<file path="src/rtl/crossbar_pkg.sv">
// rtl/crossbar_pkg.sv - shared constants and helpers for the round-robin crossbar
package crossbar_pkg;

  localparam int CB_PORTS = 4;
  localparam int CB_WIDTH = 8;
  localparam int STATS_W  = 16;

  // Pointer width for an N-way arbiter; never narrower than one bit.
  function automatic int clog2_ports(input int n);
    int r;
    r = 0;
    while ((1 << r) < n) r++;
    return (r < 1) ? 1 : r;
  endfunction

endpackage

</file>
<file path="src/rtl/rr_arbiter.sv">
// rtl/rr_arbiter.sv - N-way round-robin arbiter with registered rotating pointer
module rr_arbiter
  import crossbar_pkg::*;
#(
  parameter int N = 4
) (
  input  logic         clk,
  input  logic         rst_n,
  input  logic [N-1:0] req,
  input  logic         en,
  output logic [N-1:0] gnt,
  output logic         ptr_upd
);

  localparam int PW = clog2_ports(N);

  logic [PW-1:0] r_ptr;
  logic [PW-1:0] w_next;
  logic [N-1:0]  w_gnt;
  logic          w_found;
  int            w_idx;

  // Search upward from the pointer, wrapping, and take the first requester.
  always_comb begin
    w_gnt   = '0;
    w_found = 1'b0;
    w_next  = r_ptr;
    w_idx   = 0;
    for (int k = 0; k < N; k++) begin
      w_idx = int'(r_ptr) + k;
      if (w_idx >= N) w_idx = w_idx - N;
      if (en && req[w_idx] && !w_found) begin
        w_gnt[w_idx] = 1'b1;
        w_found      = 1'b1;
        w_next       = (w_idx == N - 1) ? '0 : PW'(w_idx + 1);
      end
    end
  end

  assign gnt     = w_gnt;
  assign ptr_upd = w_found;

  // Pointer moves just past the winner; it only moves when a grant is issued.
  always_ff @(posedge clk) begin
    if (!rst_n) begin
      r_ptr <= '0;
    end else if (w_found) begin
      r_ptr <= w_next;
    end
  end

endmodule

</file>
<file path="src/rtl/crossbar_rr.sv">
// rtl/crossbar_rr.sv - registered round-robin multicast crossbar (optional CB_STATS_EN stall counters)
module crossbar_rr
  import crossbar_pkg::*;
#(
  parameter int PORTS = CB_PORTS,
  parameter int WIDTH = CB_WIDTH
) (
  input  logic                        clk,
  input  logic                        rst_n,
  input  logic [PORTS-1:0]            valid_i,
  input  logic [PORTS-1:0][PORTS-1:0] dest,
  input  logic [PORTS-1:0][WIDTH-1:0] data_i,
  output logic [PORTS-1:0][PORTS-1:0] ack,
  output logic [PORTS-1:0]            done,
  output logic [PORTS-1:0][WIDTH-1:0] data_o,
  output logic [PORTS-1:0]            valid_o,
  input  logic [PORTS-1:0]            ready_i
`ifdef CB_STATS_EN
  ,
  output logic [PORTS-1:0][STATS_W-1:0] stall_cnt
`endif
);

  logic [PORTS-1:0][PORTS-1:0] r_served;
  logic [PORTS-1:0][WIDTH-1:0] r_data_o;
  logic [PORTS-1:0]            r_valid_o;

  logic [PORTS-1:0][PORTS-1:0] w_pend;   // indexed [input][output]
  logic [PORTS-1:0][PORTS-1:0] w_req;    // indexed [output][input]
  logic [PORTS-1:0][PORTS-1:0] w_gnt;    // indexed [output][input]
  logic [PORTS-1:0]            w_upd;
  logic [PORTS-1:0]            w_free;
  logic [PORTS-1:0][PORTS-1:0] w_acked;  // per input, outputs that took it now
  logic [PORTS-1:0][WIDTH-1:0] w_sel;    // per output, winning input's flit

  // Outstanding destinations per input and their transpose as per-output requests.
  always_comb begin
    w_pend = '0;
    w_req  = '0;
    for (int i = 0; i < PORTS; i++) begin
      w_pend[i] = valid_i[i] ? (dest[i] & ~r_served[i]) : '0;
      for (int j = 0; j < PORTS; j++) begin
        w_req[j][i] = w_pend[i][j];
      end
    end
  end

  // An output can take a new flit when empty or being drained this cycle.
  always_comb begin
    for (int j = 0; j < PORTS; j++) begin
      w_free[j] = !r_valid_o[j] || ready_i[j];
    end
  end

  genvar gj;
  generate
    for (gj = 0; gj < PORTS; gj++) begin : g_arb
      rr_arbiter #(.N(PORTS)) u_arb (
        .clk     (clk),
        .rst_n   (rst_n),
        .req     (w_req[gj]),
        .en      (w_free[gj]),
        .gnt     (w_gnt[gj]),
        .ptr_upd (w_upd[gj])
      );
    end
  endgenerate

  // Fan grants back to inputs as ack/done and pick each output's winning flit.
  always_comb begin
    ack     = '0;
    done    = '0;
    w_acked = '0;
    w_sel   = '0;
    for (int i = 0; i < PORTS; i++) begin
      for (int j = 0; j < PORTS; j++) begin
        ack[i][j]     = rst_n && w_gnt[j][i];
        w_acked[i][j] = w_gnt[j][i];
        if (w_gnt[j][i]) w_sel[j] = w_sel[j] | data_i[i];
      end
      done[i] = rst_n && valid_i[i] && ((w_pend[i] & ~w_acked[i]) == '0);
    end
  end

  // Output register stage: load on grant, drop valid when drained with no grant, hold on backpressure.
  always_ff @(posedge clk) begin
    if (!rst_n) begin
      r_data_o  <= '0;
      r_valid_o <= '0;
    end else begin
      for (int j = 0; j < PORTS; j++) begin
        if (w_free[j]) begin
          if (w_upd[j]) begin
            r_data_o[j]  <= w_sel[j];
            r_valid_o[j] <= 1'b1;
          end else begin
            r_valid_o[j] <= 1'b0;
          end
        end
      end
    end
  end

  // Delivery tracking; an abandoned flit (valid dropped) forgets its partial progress.
  always_ff @(posedge clk) begin
    if (!rst_n) begin
      r_served <= '0;
    end else begin
      for (int i = 0; i < PORTS; i++) begin
        if (done[i] || !valid_i[i]) begin
          r_served[i] <= '0;
        end else begin
          r_served[i] <= r_served[i] | w_acked[i];
        end
      end
    end
  end

  assign data_o  = r_data_o;
  assign valid_o = r_valid_o;

`ifdef CB_STATS_EN
  logic [PORTS-1:0][STATS_W-1:0] r_stall_cnt;

  // Count cycles with contention or a blocked requester, saturating.
  always_ff @(posedge clk) begin
    if (!rst_n) begin
      r_stall_cnt <= '0;
    end else begin
      for (int j = 0; j < PORTS; j++) begin
        if ((((w_req[j] & (w_req[j] - PORTS'(1))) != '0) ||
             ((w_req[j] != '0) && !w_free[j])) &&
            (r_stall_cnt[j] != {STATS_W{1'b1}})) begin
          r_stall_cnt[j] <= r_stall_cnt[j] + STATS_W'(1);
        end
      end
    end
  end

  assign stall_cnt = r_stall_cnt;
`endif

endmodule
</file>
<file path="config.mk">
export PLATFORM = ihp-sg13g2
export DESIGN_NAME = crossbar_rr
export DESIGN_NICKNAME = d
export VERILOG_FILES = /design/src/rtl/crossbar_pkg.sv /design/src/rtl/rr_arbiter.sv /design/src/rtl/crossbar_rr.sv
export SDC_FILE = /design/constraint.sdc
export NUM_CORES = 1
export LEC_CHECK = 0
export BUFFER_PORTS_ARGS = -buffer_cell sg13g2_buf_2
export CORE_MARGIN = 20
export CORE_UTILIZATION = 55
export CTS_CLUSTER_SIZE = 6
export DETAILED_ROUTE_END_ITERATION = 8
export PLACE_DENSITY = 0.85
export SLEW_MARGIN = 20
export SYNTH_ARGS = -nofsm -noshare
export SYNTH_HDL_FRONTEND = slang
export SYNTH_SLANG_ARGS = --single-unit
</file>
<file path="constraint.sdc">
create_clock -name clk -period 3.6 [get_ports clk]
set_input_delay 0.18 -clock clk [delete_from_list [all_inputs] [get_ports clk]]
set_output_delay 0.18 -clock clk [all_outputs]
set_load 0.02 [all_outputs]
</file>
==> metrics.csv, run 1 <==
stage,metric,value,unit
run_status,outcome,"complete, but fails checks",
run_status,violations,fanout limit,
finish,finalNetCount,836,
worst_setup_path,cp_cell_sequence,nand3b_1 -> mux2_1 -> nand3b_1 -> a21o_1 -> a22oi_1 -> nand2b_2 -> and3_1 -> buf_2,
synthesis,synth_top_area_frac,0.356,
synthesis,synth_cell_types,37,
clock_tree,cts_htree_levels,4,
synthesis,yosys_register_bits,60,
clock_tree,hold_buffers,0,
worst_setup_path,startpoint_type,register,
sta,worst_slack,1.40,ns
placed_design,gp_congestion,0.580,
routing,ant_nets,0,
power,power_density,236,mW/mm2
floorplanning,initial_core_util,0.576,
min_path,hp-start,data_i[3],
global_route,grt_use_total,0.120,
synthesis,yosysWarnings,1,
clock_tree,cts_root_buf,buf_4,
sta,fin_crit,2.20,ns
sta,rsz0062_at_grt,false,
clock_tree,cts_setup_buffers,0,
global_route,grt_max_degree,17,
min_path,min_path_cells,3,
routing,viasPerCell,6.92,
sta,tightest_slew,0.499,ns
power,p_seq_frac,0.463,
finish,layout-drive-gt1-share,0.185,
worst_setup_path,r2r_cells,8,
placed_design,portBuffers,113,
floorplanning,die_h,163,um
worst_setup_path,path_max_fanout,7,
min_path,holdCritPathClass,in2reg,
worst_setup_path,reg2reg_slack,1.70,ns
sta,relSlewSlack,0.801,
worst_setup_path,path_delay_family,simple AND/OR/NAND/NOR gates,
worst_setup_path,slowest_stage,nand3b_1,
min_path,holdPathEnd,data_o[11]$_SDFFE_PN0P_,
synthesis,syn_inst,604,
routing,vias,5399,
finish,diodes,0,
routing,routedWlPerCell,30.1,um
global_route,grt_pass1_vias,5193,
routing,totalWireLength,23.5,mm
routing,drc,0,
sta,clock_skew,0.00614,ns
worst_setup_path,required,3.42,ns
synthesis,synthTopCellsByArea,"dfrbpq_1 36%, o21ai_1 8.8%, a221oi_1 7.2%",
clock_tree,cts.sinks,60,
floorplanning,n_tap_cell,0,
power,swShare,0.304,
sta,drv_fanout,1,
clock_tree,numCtsBuffers,17,
synthesis,synth_largest_area_cell,dfrbpq_1,
global_route,antenna_found_initial,0,
floorplanning,die_area,0.0264,mm2
worst_setup_path,crit_path_start,r_served[2]$_SDFF_PP0_,
floorplanning,core-area,0.0143,mm2
synthesis,yosys-top-cells-count,"80 x o21ai_1, 65 x a21oi_1, 60 x dfrbpq_1, 53 x nor2_1, 41 x a221oi_1",
synthesis,synth-main-ff-cell,dfrbpq_1,
sta,setup_tns,0,ns
sta,slew_viol_final,0,
routing,drt_iter0_drc,537,
power,clkPwrFrac,0.235,
sta,hold_violations,0,
clock_tree,cts_tree,built,
sta,period_share,0.612,
power,totalPowerFinal,0.00233,W
placed_design,hpwl,18.3,mm
floorplanning,num_io_pins,114,
synthesis,ys_seq_area_frac,0.356,
power,ir_worst_vdd,0.00325,V
synthesis,yosysMostFrequentCell,o21ai_1,
sta,setup_viol,0,
sta,hold_ws,0.0441,ns
global_route,grt-ovfl-total,0,
clock_tree,cts_resized,0,
worst_setup_path,crit_buf_inv,1,
floorplanning,die_w,163,um
worst_setup_path,cp-end-kind,primary output,
clock_tree,clk_latency,0.33,ns
worst_setup_path,r2r_start,r_served[2]$_SDFF_PP0_,
sta,clock.fmax,0.454,GHz
finish,area_growth,19.3,%
clock_tree,clock_path_buffers,2,
clock_tree,cts.clk_slew.worst_paths,0.03,ns
job,drv_cap,0,
placed_design,dp_slack,1.66,ns
power,netSwitchingPower,0.000707,W
worst_setup_path,r2r-end,data_o[22]$_SDFFE_PN0P_,
worst_setup_path,cp.depth,8,
synthesis,syn_area,0.00826,mm2
power,power.leakage,328,nW
routing,drt_pre_antenna_iters,5,
global_route,grt_pass1_wl,35.9,mm
worst_setup_path,slowest_delay,0.27,ns
synthesis,synth.avg_cell_area,13.7,um2
floorplanning,row_count,31,
worst_setup_path,crit_top_cell,nand3b_1,
worst_setup_path,critical_path_arrival,2.02,ns
power,pwr-share-comb,0.302,
power,intPower,0.00162,W
worst_setup_path,crit_type,reg2out,
==> layout make-up <==
type,count,area [um2]
Multi-Input combinational cell,457,4580
Fill cell,758,4490
Sequential cell,60,2940
Timing Repair Buffer,156,1340
Tie cell,60,435
Clock buffer,17,392
Inverter,26,151
Clock inverter,4,21.8
==> worst register-to-register path, stage by stage (launching register included) <==
cell,delay (ns)
dfrbpq_1,0.19
nand3b_1,0.27
mux2_1,0.19
nand3b_1,0.25
a21o_1,0.18
a22oi_1,0.21
buf_1,0.26
a22oi_1,0.14
a21oi_1,0.09
==> layout by cell type (no fill, tap or decap), types with 2 or more instances in the layout <==
| cell type | n |
|---|---|
| dfrbpq_1 | 60 |
| nor3_1 | 20 |
| or3_1 | 2 |
| and3_1 | 3 |
| inv_1 | 27 |
| nand2b_1 | 16 |
| xnor2_1 | 3 |
| buf_2 | 113 |
| nor2b_1 | 9 |
| nor2_1 | 53 |
| nor2_2 | 3 |
| buf_8 | 16 |
| a22oi_1 | 30 |
| nand3b_1 | 18 |
| a21oi_2 | 3 |
| nand3_1 | 9 |
| buf_1 | 43 |
| and4_1 | 4 |
| mux2_1 | 7 |
| nand2_1 | 38 |
| or2_1 | 7 |
| inv_2 | 2 |
| a21o_1 | 12 |
| and2_1 | 18 |
| a221oi_1 | 41 |
| a21oi_1 | 65 |
| tiehi | 60 |
| o21ai_1 | 80 |
| nand4_1 | 6 |
| nor4_1 | 4 |
| nand2b_2 | 2 |
==> logic make-up (layout without fill, tap and decap cells) <==
kind of cell / Yosys count / count (layout) / synth area share
compound gates: 232 / 232 / 0.296
xor+xnor: 3 / 3 / 0.00527
buf+inv: 86 / 203 / 0.0891
flops: 60 / 60 / 0.356
mux: 8 / 8 / 0.0200
other cells: 1 / 60 / 0.000878
simple gates: 214 / 214 / 0.233
==> through the flow <==
step,std cells,cell area (um2),util
after floorplan,663,8690,-
after global routing,780,9860,0.687
after detailed placement,759,9440,0.658
after CTS,780,9860,0.687
after global placement,759,9440,0.658
final,780,9860,0.687
==> power by group through the flow <==
stage	Clock [W]	Sequential [W]	Combinational, W
global route	0.000579	0.00108	0.000766
global placement	0	0.00108	0.000665
CTS	0.000547	0.00108	0.000689
floorplan	0	0.00110	0.000450
detailed placement	0	0.00109	0.000685
finish	0.000547	0.00108	0.000703
==> metal layers <==
layer / vias up / wire length [um] / track usage
Metal1: 2522 / - / -
Metal2: 2469 / 10500 / 0.297
Metal3: 384 / 10500 / 0.188
Metal4: 24 / 2300 / 0.00902
Metal5: - / 102 / 0
==> sequential cells by signal, indices dropped and copies added, names as in the netlist <==
register           cells
data_o                32
g_arb.u_arb.r_ptr      8
r_served              16
valid_o                4
==> worst max-delay path by stage <==
stage                                   end
floorplan                           done[0]
global placement                    done[3]
detailed placement  data_o[22]$_SDFFE_PN0P_
CTS                                 done[3]
global route                        done[0]
finish                              done[3]
Note: power is estimated with default switching activity, not from simulation.
==> inputs of run 2 (changes only) <==
Settings changed: CORE_UTILIZATION 55 to 51, PLACE_DENSITY 0.85 to 0.83.
Clock period 3.6 ns to 2 ns, I/O delays scaled along.
==> run 2 against run 1 <==
Net effect: the flow still finishes with violations (fanout limit); cell area up 4.5%; die area up 5.9%; wire length up 0.85%; register-to-register slack worse by 1.4 ns; clock skew up 0.0016 ns; worst hold slack worse by 0.025 ns; flip-flop and latch count unchanged; combinational power up 88%; global-route usage down 0.96 points; core utilization down 1.5 points; first-iteration DRC count up 11%; highest routed layer unchanged.
==> metrics.csv, run 2 (same netlist as run 1, synthesis figures left out) <==
stage,metric,value,unit,change
routing,viasPerCell,6.62,,-4.4%
global_route,grt_pass1_vias,5264,,+1.4%
sta,slew_viol_final,0,,unchanged
routing,drt_iter0_drc,598,,+11%
finish,mostFrequentLayoutCells,"119 x buf_2, 80 x o21ai_1, 66 x buf_1, 64 x a21oi_1",,
floorplanning,n_tap_cell,0,,unchanged
clock_tree,cts_tree,built,,
sta,tightest_slew,0.515,ns,+0.0164 ns
power,power.leakage,369,nW,+13%
clock_tree,numCtsBuffers,17,,unchanged
worst_setup_path,cp-end-kind,primary output,,
routing,ant_nets,0,,unchanged
finish,largest_reg_flops,32,,unchanged
global_route,grt_max_degree,17,,unchanged
finish,final_cells,822,,+5.4%
worst_setup_path,cp_cell_sequence,nand3b_1 -> mux2_1 -> nand3b_1 -> buf_2 -> nand4_1 -> a22oi_1 -> nand2b_2 -> and3_1 -> buf_2,,
sta,setup_viol,0,,unchanged
sta,setup_tns,0,ns,unchanged
run_status,violations,fanout limit,,
clock_tree,clk_latency,0.33,ns,about the same
finish,layout-drive-gt1-share,0.186,,+0.00152
sta,hold_violations,0,,unchanged
placed_design,dp_cells,767,,+1.1%
floorplanning,die_w,167,um,+2.9%
job,drv_cap,0,,unchanged
finish,layout_commonest_cell,buf_2,,
worst_setup_path,slowest_delay,0.27,ns,about the same
worst_setup_path,slowest_stage,nand3b_1,,
global_route,grt_use_total,0.110,,-0.00957
finish,area_growth,24.7,%,
floorplanning,row_count,32,,+3.2%
sta,fin_crit,1.93,ns,
global_route,antenna_found_initial,0,,unchanged
finish,final.fill_count,806,,+6.3%
sta,relSlewSlack,0.795,,-0.00653
floorplanning,num_io_pins,114,,unchanged
worst_setup_path,critical_path_arrival,1.83,ns,-0.19 ns
clock_tree,cts.sinks,60,,unchanged
global_route,use_metal2,0.263,,-0.0343
floorplanning,initial_core_util,0.539,,-0.0370
worst_setup_path,startpoint_type,register,,
sta,rsz0062_at_grt,true,,
sta,period_share,0.966,,
global_route,grt_util_metal4,0.00368,,-0.00534
global_route,busiest_layer,Metal2,,
clock_tree,cts_root_buf,buf_4,,
worst_setup_path,crit_type,reg2out,,
floorplanning,die_area,0.0280,mm2,+5.9%
worst_setup_path,path_delay_family,simple AND/OR/NAND/NOR gates,,
worst_setup_path,crit_buf_inv,2,,+1
clock_tree,cts_htree_levels,4,,unchanged
placed_design,hpwl,18.5,mm,+1.2%
finish,diodes,0,,unchanged
sta,clock_skew,0.00778,ns,+0.00164 ns
clock_tree,clock_path_buffers,2,,unchanged
worst_setup_path,path_max_fanout,6,,-1
clock_tree,cts.clk_slew.worst_paths,0.03,ns,about the same
floorplanning,core-area,0.0153,mm2,+6.9%
sta,clock.fmax,0.518,GHz,
global_route,grt_util_metal3,0.184,,-0.00407
finish,finalNetCount,878,,+5.0%
placed_design,portBuffers,113,,unchanged
routing,totalWireLength,23.7,mm,+0.85%
power,ir_worst_vdd,0.00711,V,+120%
routing,drc,0,,unchanged
global_route,grt_pass1_wl,35.7,mm,-0.36%
routing,vias,5442,,+0.80%
routing,drt_pre_antenna_iters,4,,-1
floorplanning,die_h,167,um,+2.9%
sta,drv_fanout,1,,unchanged
worst_setup_path,required,1.90,ns,-1.52 ns
routing,routedWlPerCell,28.8,um,-4.3%
min_path,holdCritPathClass,in2reg,,
global_route,grt-ovfl-total,0,,unchanged
power,power_density,411,mW/mm2,+74%
run_status,outcome,"complete, but fails checks",,
placed_design,gp_congestion,0.580,,unchanged
[run 2: metrics by stage]
step | worst slack, ns | power [W] | instance area, um2 | hold slack [ns] | util
floorplan | 0.604 | 0.00279 | 8690 | 0.202 | -
global placement | 0.295 | 0.00315 | 9510 | 0.289 | 0.621
detailed placement | 0.156 | 0.00319 | 9510 | 0.297 | 0.621
CTS | 0.0169 | 0.00419 | 10200 | 0.0000689 | 0.663
global route | -0.0378 | 0.00442 | 10300 | 0.00432 | 0.672
finish | 0.0688 | 0.00424 | 10300 | 0.0196 | 0.672
[run 2: area by class of cell]
| class | count | area [um2] | area share |
|---|---|---|---|
| repair buffers | 198 | 1770 | 0.172 |
| multi-input cells | 457 | 4600 | 0.446 |
| clock buffers | 17 | 392 | 0.0380 |
| flip-flops and latches | 60 | 2940 | 0.285 |
| tie cells | 60 | 435 | 0.0423 |
| clock inverters | 4 | 21.8 | 0.00211 |
| inverters | 26 | 151 | 0.0146 |
[run 2: where the power goes]
group          switching (W)  internal, W  total, W
combinational       0.000825     0.000498   0.00132
sequential         0.0000861      0.00186   0.00194
clock               0.000363     0.000608  0.000971
[run 2: tightest hold or removal path, cell delays in order]
cell,delay [ns]
buf_2,0.08
a22oi_1,0.06
a21oi_1,0.07
[run 2: worst paths after layout]
kind	from	to	slack, ns	depth (start not counted)
setup / recovery	r_served[14]$_SDFF_PP0_	done[3]	0.07	9
hold / removal	data_i[12]	data_o[4]$_SDFFE_PN0P_	0.02	3
setup reg to reg	r_served[14]$_SDFF_PP0_	data_o[23]$_SDFFE_PN0P_	0.26	9
hold reg to reg	r_served[4]$_SDFF_PP0_	r_served[4]$_SDFF_PP0_	0.31	2
[run 2: layer usage]
metal | routed length (um) | share of wire
Metal3 | 10900 | 0.46
Metal4 | 1780 | 0.075
Metal2 | 10800 | 0.46
Metal5 | 144 | 0.0061
[run 2: repair_timing]
item / in CTS / in global routing
hold buffers: 12 / 0
hold endpoints to repair: 16 / 0
cloned: 0 / 0
resized for setup: 0 / 4
setup buffers: 5 / 17
pin swaps: 1 / 7
endpoints found under the setup margin: 5 / 5
==> inputs of run 3 (changes only) <==
Settings changed: CORE_UTILIZATION 51 to 55, PLACE_DENSITY 0.83 to 0.85.
Clock period 2 ns to 2.1 ns, I/O delays scaled along.
==> run 3 against run 2 <==
Net effect: the run still ends with fanout limit unresolved; combinational power down 6%; first-iteration DRC count up 17%; clock-buffer cell count unchanged; critical endpoint unchanged; highest routed layer unchanged.
==> metrics.csv, run 3 (same netlist as run 1, synthesis figures left out) <==
stage,metric,value,unit,change
power,totalPowerFinal,0.00402,W,-5.1%
finish,finalNetCount,867,,-1.3%
worst_setup_path,r2r_cells,8,,-1
finish,seqCellArea,0.00294,mm2,unchanged
clock_tree,cts_htree_levels,4,,unchanged
floorplanning,n_tap_cell,0,,unchanged
global_route,antenna_found_initial,0,,unchanged
floorplanning,num_io_pins,114,,unchanged
floorplanning,die_h,163,um,-2.8%
sta,slew_viol_final,0,,unchanged
power,power.leakage,319,nW,-14%
floorplanning,row_count,31,,-3.1%
global_route,grt_max_degree,17,,unchanged
power,ir_worst_vdd,0.00699,V,-1.8%
routing,wirelength_metal2,11.0,mm,+1.6%
finish,multiInputGateArea,0.00458,mm2,-0.36%
placed_design,hpwl,18.7,mm,+1.4%
clock_tree,clock_path_buffers,2,,unchanged
finish,final.fill_count,714,,-11%
floorplanning,core-area,0.0143,mm2,-6.4%
routing,routedWlPerCell,30.0,um,+4.3%
placed_design,dp_slack,0.181,ns,+0.0248 ns
worst_setup_path,path_max_fanout,7,,+1
clock_tree,cts_tree,built,,
routing,totalWireLength,24.4,mm,+2.9%
routing,drc,0,,unchanged
worst_setup_path,crit_type,reg2out,,
worst_setup_path,crit_buf_inv,1,,-1
worst_setup_path,endpoint,done[3],,
floorplanning,initial_core_util,0.576,,+0.0370
finish,stdcell_area,0.0102,mm2,-1.4%
finish,area_growth,23.0,%,
finish,diodes,0,,unchanged
worst_setup_path,slowest_delay,0.24,ns,-0.03 ns
sta,relSlewSlack,0.791,,-0.00306
floorplanning,die_area,0.0264,mm2,-5.6%
worst_setup_path,crit_path_start,r_served[6]$_SDFF_PP0_,,
routing,ant_nets,0,,unchanged
worst_setup_path,required,2.00,ns,+0.10 ns
sta,setup_tns,0,ns,unchanged
finish,layout_commonest_cell,buf_2,,
clock_tree,numCtsBuffers,17,,unchanged
worst_setup_path,r2r_start,r_served[6]$_SDFF_PP0_,,
routing,drt_pre_antenna_iters,5,,+1
sta,fin_crit,2.07,ns,
clock_tree,cts.clk_slew.worst_paths,0.03,ns,about the same
worst_setup_path,cp-end-kind,primary output,,
sta,hold_violations,0,,unchanged
worst_setup_path,r2r-end,data_o[22]$_SDFFE_PN0P_,,
sta,setup_viol,0,,unchanged
floorplanning,die_w,163,um,-2.8%
run_status,violations,fanout limit,,
global_route,grt_pass1_vias,5356,,+1.7%
sta,drv_fanout,1,,unchanged
sta,clock_skew,0.00787,ns,+0.0000940 ns
worst_setup_path,startpoint_type,register,,
min_path,holdCritPathClass,in2reg,,
power,power_density,395,mW/mm2,-3.8%
routing,wl_metal4,2.51,mm,+41%
placed_design,gp_congestion,0.580,,about the same
global_route,grt-ovfl-total,0,,unchanged
worst_setup_path,cp_cell_sequence,nand3b_1 -> mux2_1 -> or3_1 -> a21o_1 -> a22oi_1 -> nand2b_2 -> and3_1 -> buf_2,,
routing,wl_metal3,10.8,mm,-1.2%
worst_setup_path,critical_path_arrival,1.96,ns,+0.13 ns
clock_tree,cts_root_buf,buf_4,,
global_route,grt_pass1_wl,36.8,mm,+3.0%
finish,mostFrequentLayoutCells,"115 x buf_2, 80 x o21ai_1, 65 x a21oi_1, 63 x buf_1",,
finish,largest_reg_flops,32,,unchanged
routing,drt_iter0_drc,700,,+17%
sta,period_share,0.984,,
global_route,grt_use_total,0.122,,+0.0117
sta,worst_slack,0.0330,ns,-0.0358 ns
sta,clock.fmax,0.484,GHz,
routing,viasPerCell,7.00,,+5.7%
worst_setup_path,path_delay_family,simple AND/OR/NAND/NOR gates,,
worst_setup_path,slowest_stage,nand3b_1,,
sta,tightest_slew,0.523,ns,+0.00768 ns
worst_setup_path,cp.depth,8,,-1
placed_design,portBuffers,113,,unchanged
routing,vias,5675,,+4.3%
run_status,outcome,"complete, but fails checks",,
placed_design,placed_cell_area,0.00949,mm2,-0.23%
finish,layout-drive-gt1-share,0.181,,-0.00487
clock_tree,clk_latency,0.33,ns,about the same
clock_tree,cts.sinks,60,,unchanged
worst_setup_path,reg2reg_slack,0.25,ns,about the same
placed_design,dp_cells,765,,-0.26%
job,drv_cap,0,,unchanged
finish,final_cells,811,,-1.3%
[run 3: changes by cell type in the layout (fill, tap and decap cells not counted), sizes merged]
| cell | delta |
|---|---|
| dlygate4sd3 | -4 |
| buf | -7 |
[run 3: stage by stage]
| step | hold WS, ns | util |
|---|---|---|
| detailed placement | 0.299 | 0.662 |
| floorplan | 0.207 | - |
| finish | 0.00780 | 0.709 |
| CTS | 0.0000734 | 0.700 |
| global route | 0.00489 | 0.709 |
| global placement | 0.288 | 0.662 |
[run 3: routing by layer]
layer   track usage  part of all wire
Metal3        0.192              0.44
Metal4       0.0111              0.10
Metal5            0            0.0019
Metal2        0.299              0.45
[run 3: cell type report]
class,instances,share of cell area
clock inverters,4,0.00214
inverters,26,0.0148
tie cells,60,0.0428
clock buffers,17,0.0386
multi-input cells,457,0.451
flip-flops and latches,60,0.289
repair buffers,187,0.162
[run 3: worst min-delay path, stage by stage]
cell and delay, ns:
buf_2 0.08, nand2_1 0.04, a21oi_1 0.07
[run 3: worst min-delay path by stage]
stage	from	to	slack, ns	depth (start not counted)
floorplan	data_i[7]	data_o[15]$_SDFFE_PN0P_	0.21	2
global placement	r_served[5]$_SDFF_PP0_	r_served[5]$_SDFF_PP0_	0.29	2
detailed placement	r_served[4]$_SDFF_PP0_	r_served[4]$_SDFF_PP0_	0.30	2
CTS	data_i[1]	data_o[9]$_SDFFE_PN0P_	0.00007	3
global route	data_i[1]	data_o[9]$_SDFFE_PN0P_	0.005	3
finish	data_i[1]	data_o[9]$_SDFFE_PN0P_	0.008	3
[run 3: repair_timing]
action,in CTS,in global routing
resized for setup,0,1
hold endpoints to repair,9,0
setup buffers,1,17
setup endpoints to repair,1,3
hold buffers,8,0
pin swaps,0,4
[run 3: power breakdown]
group / switching (W) / internal [W] / total [W]
sequential: 0.0000838 / 0.00177 / 0.00185
clock: 0.000346 / 0.000578 / 0.000924
combinational: 0.000792 / 0.000450 / 0.00124
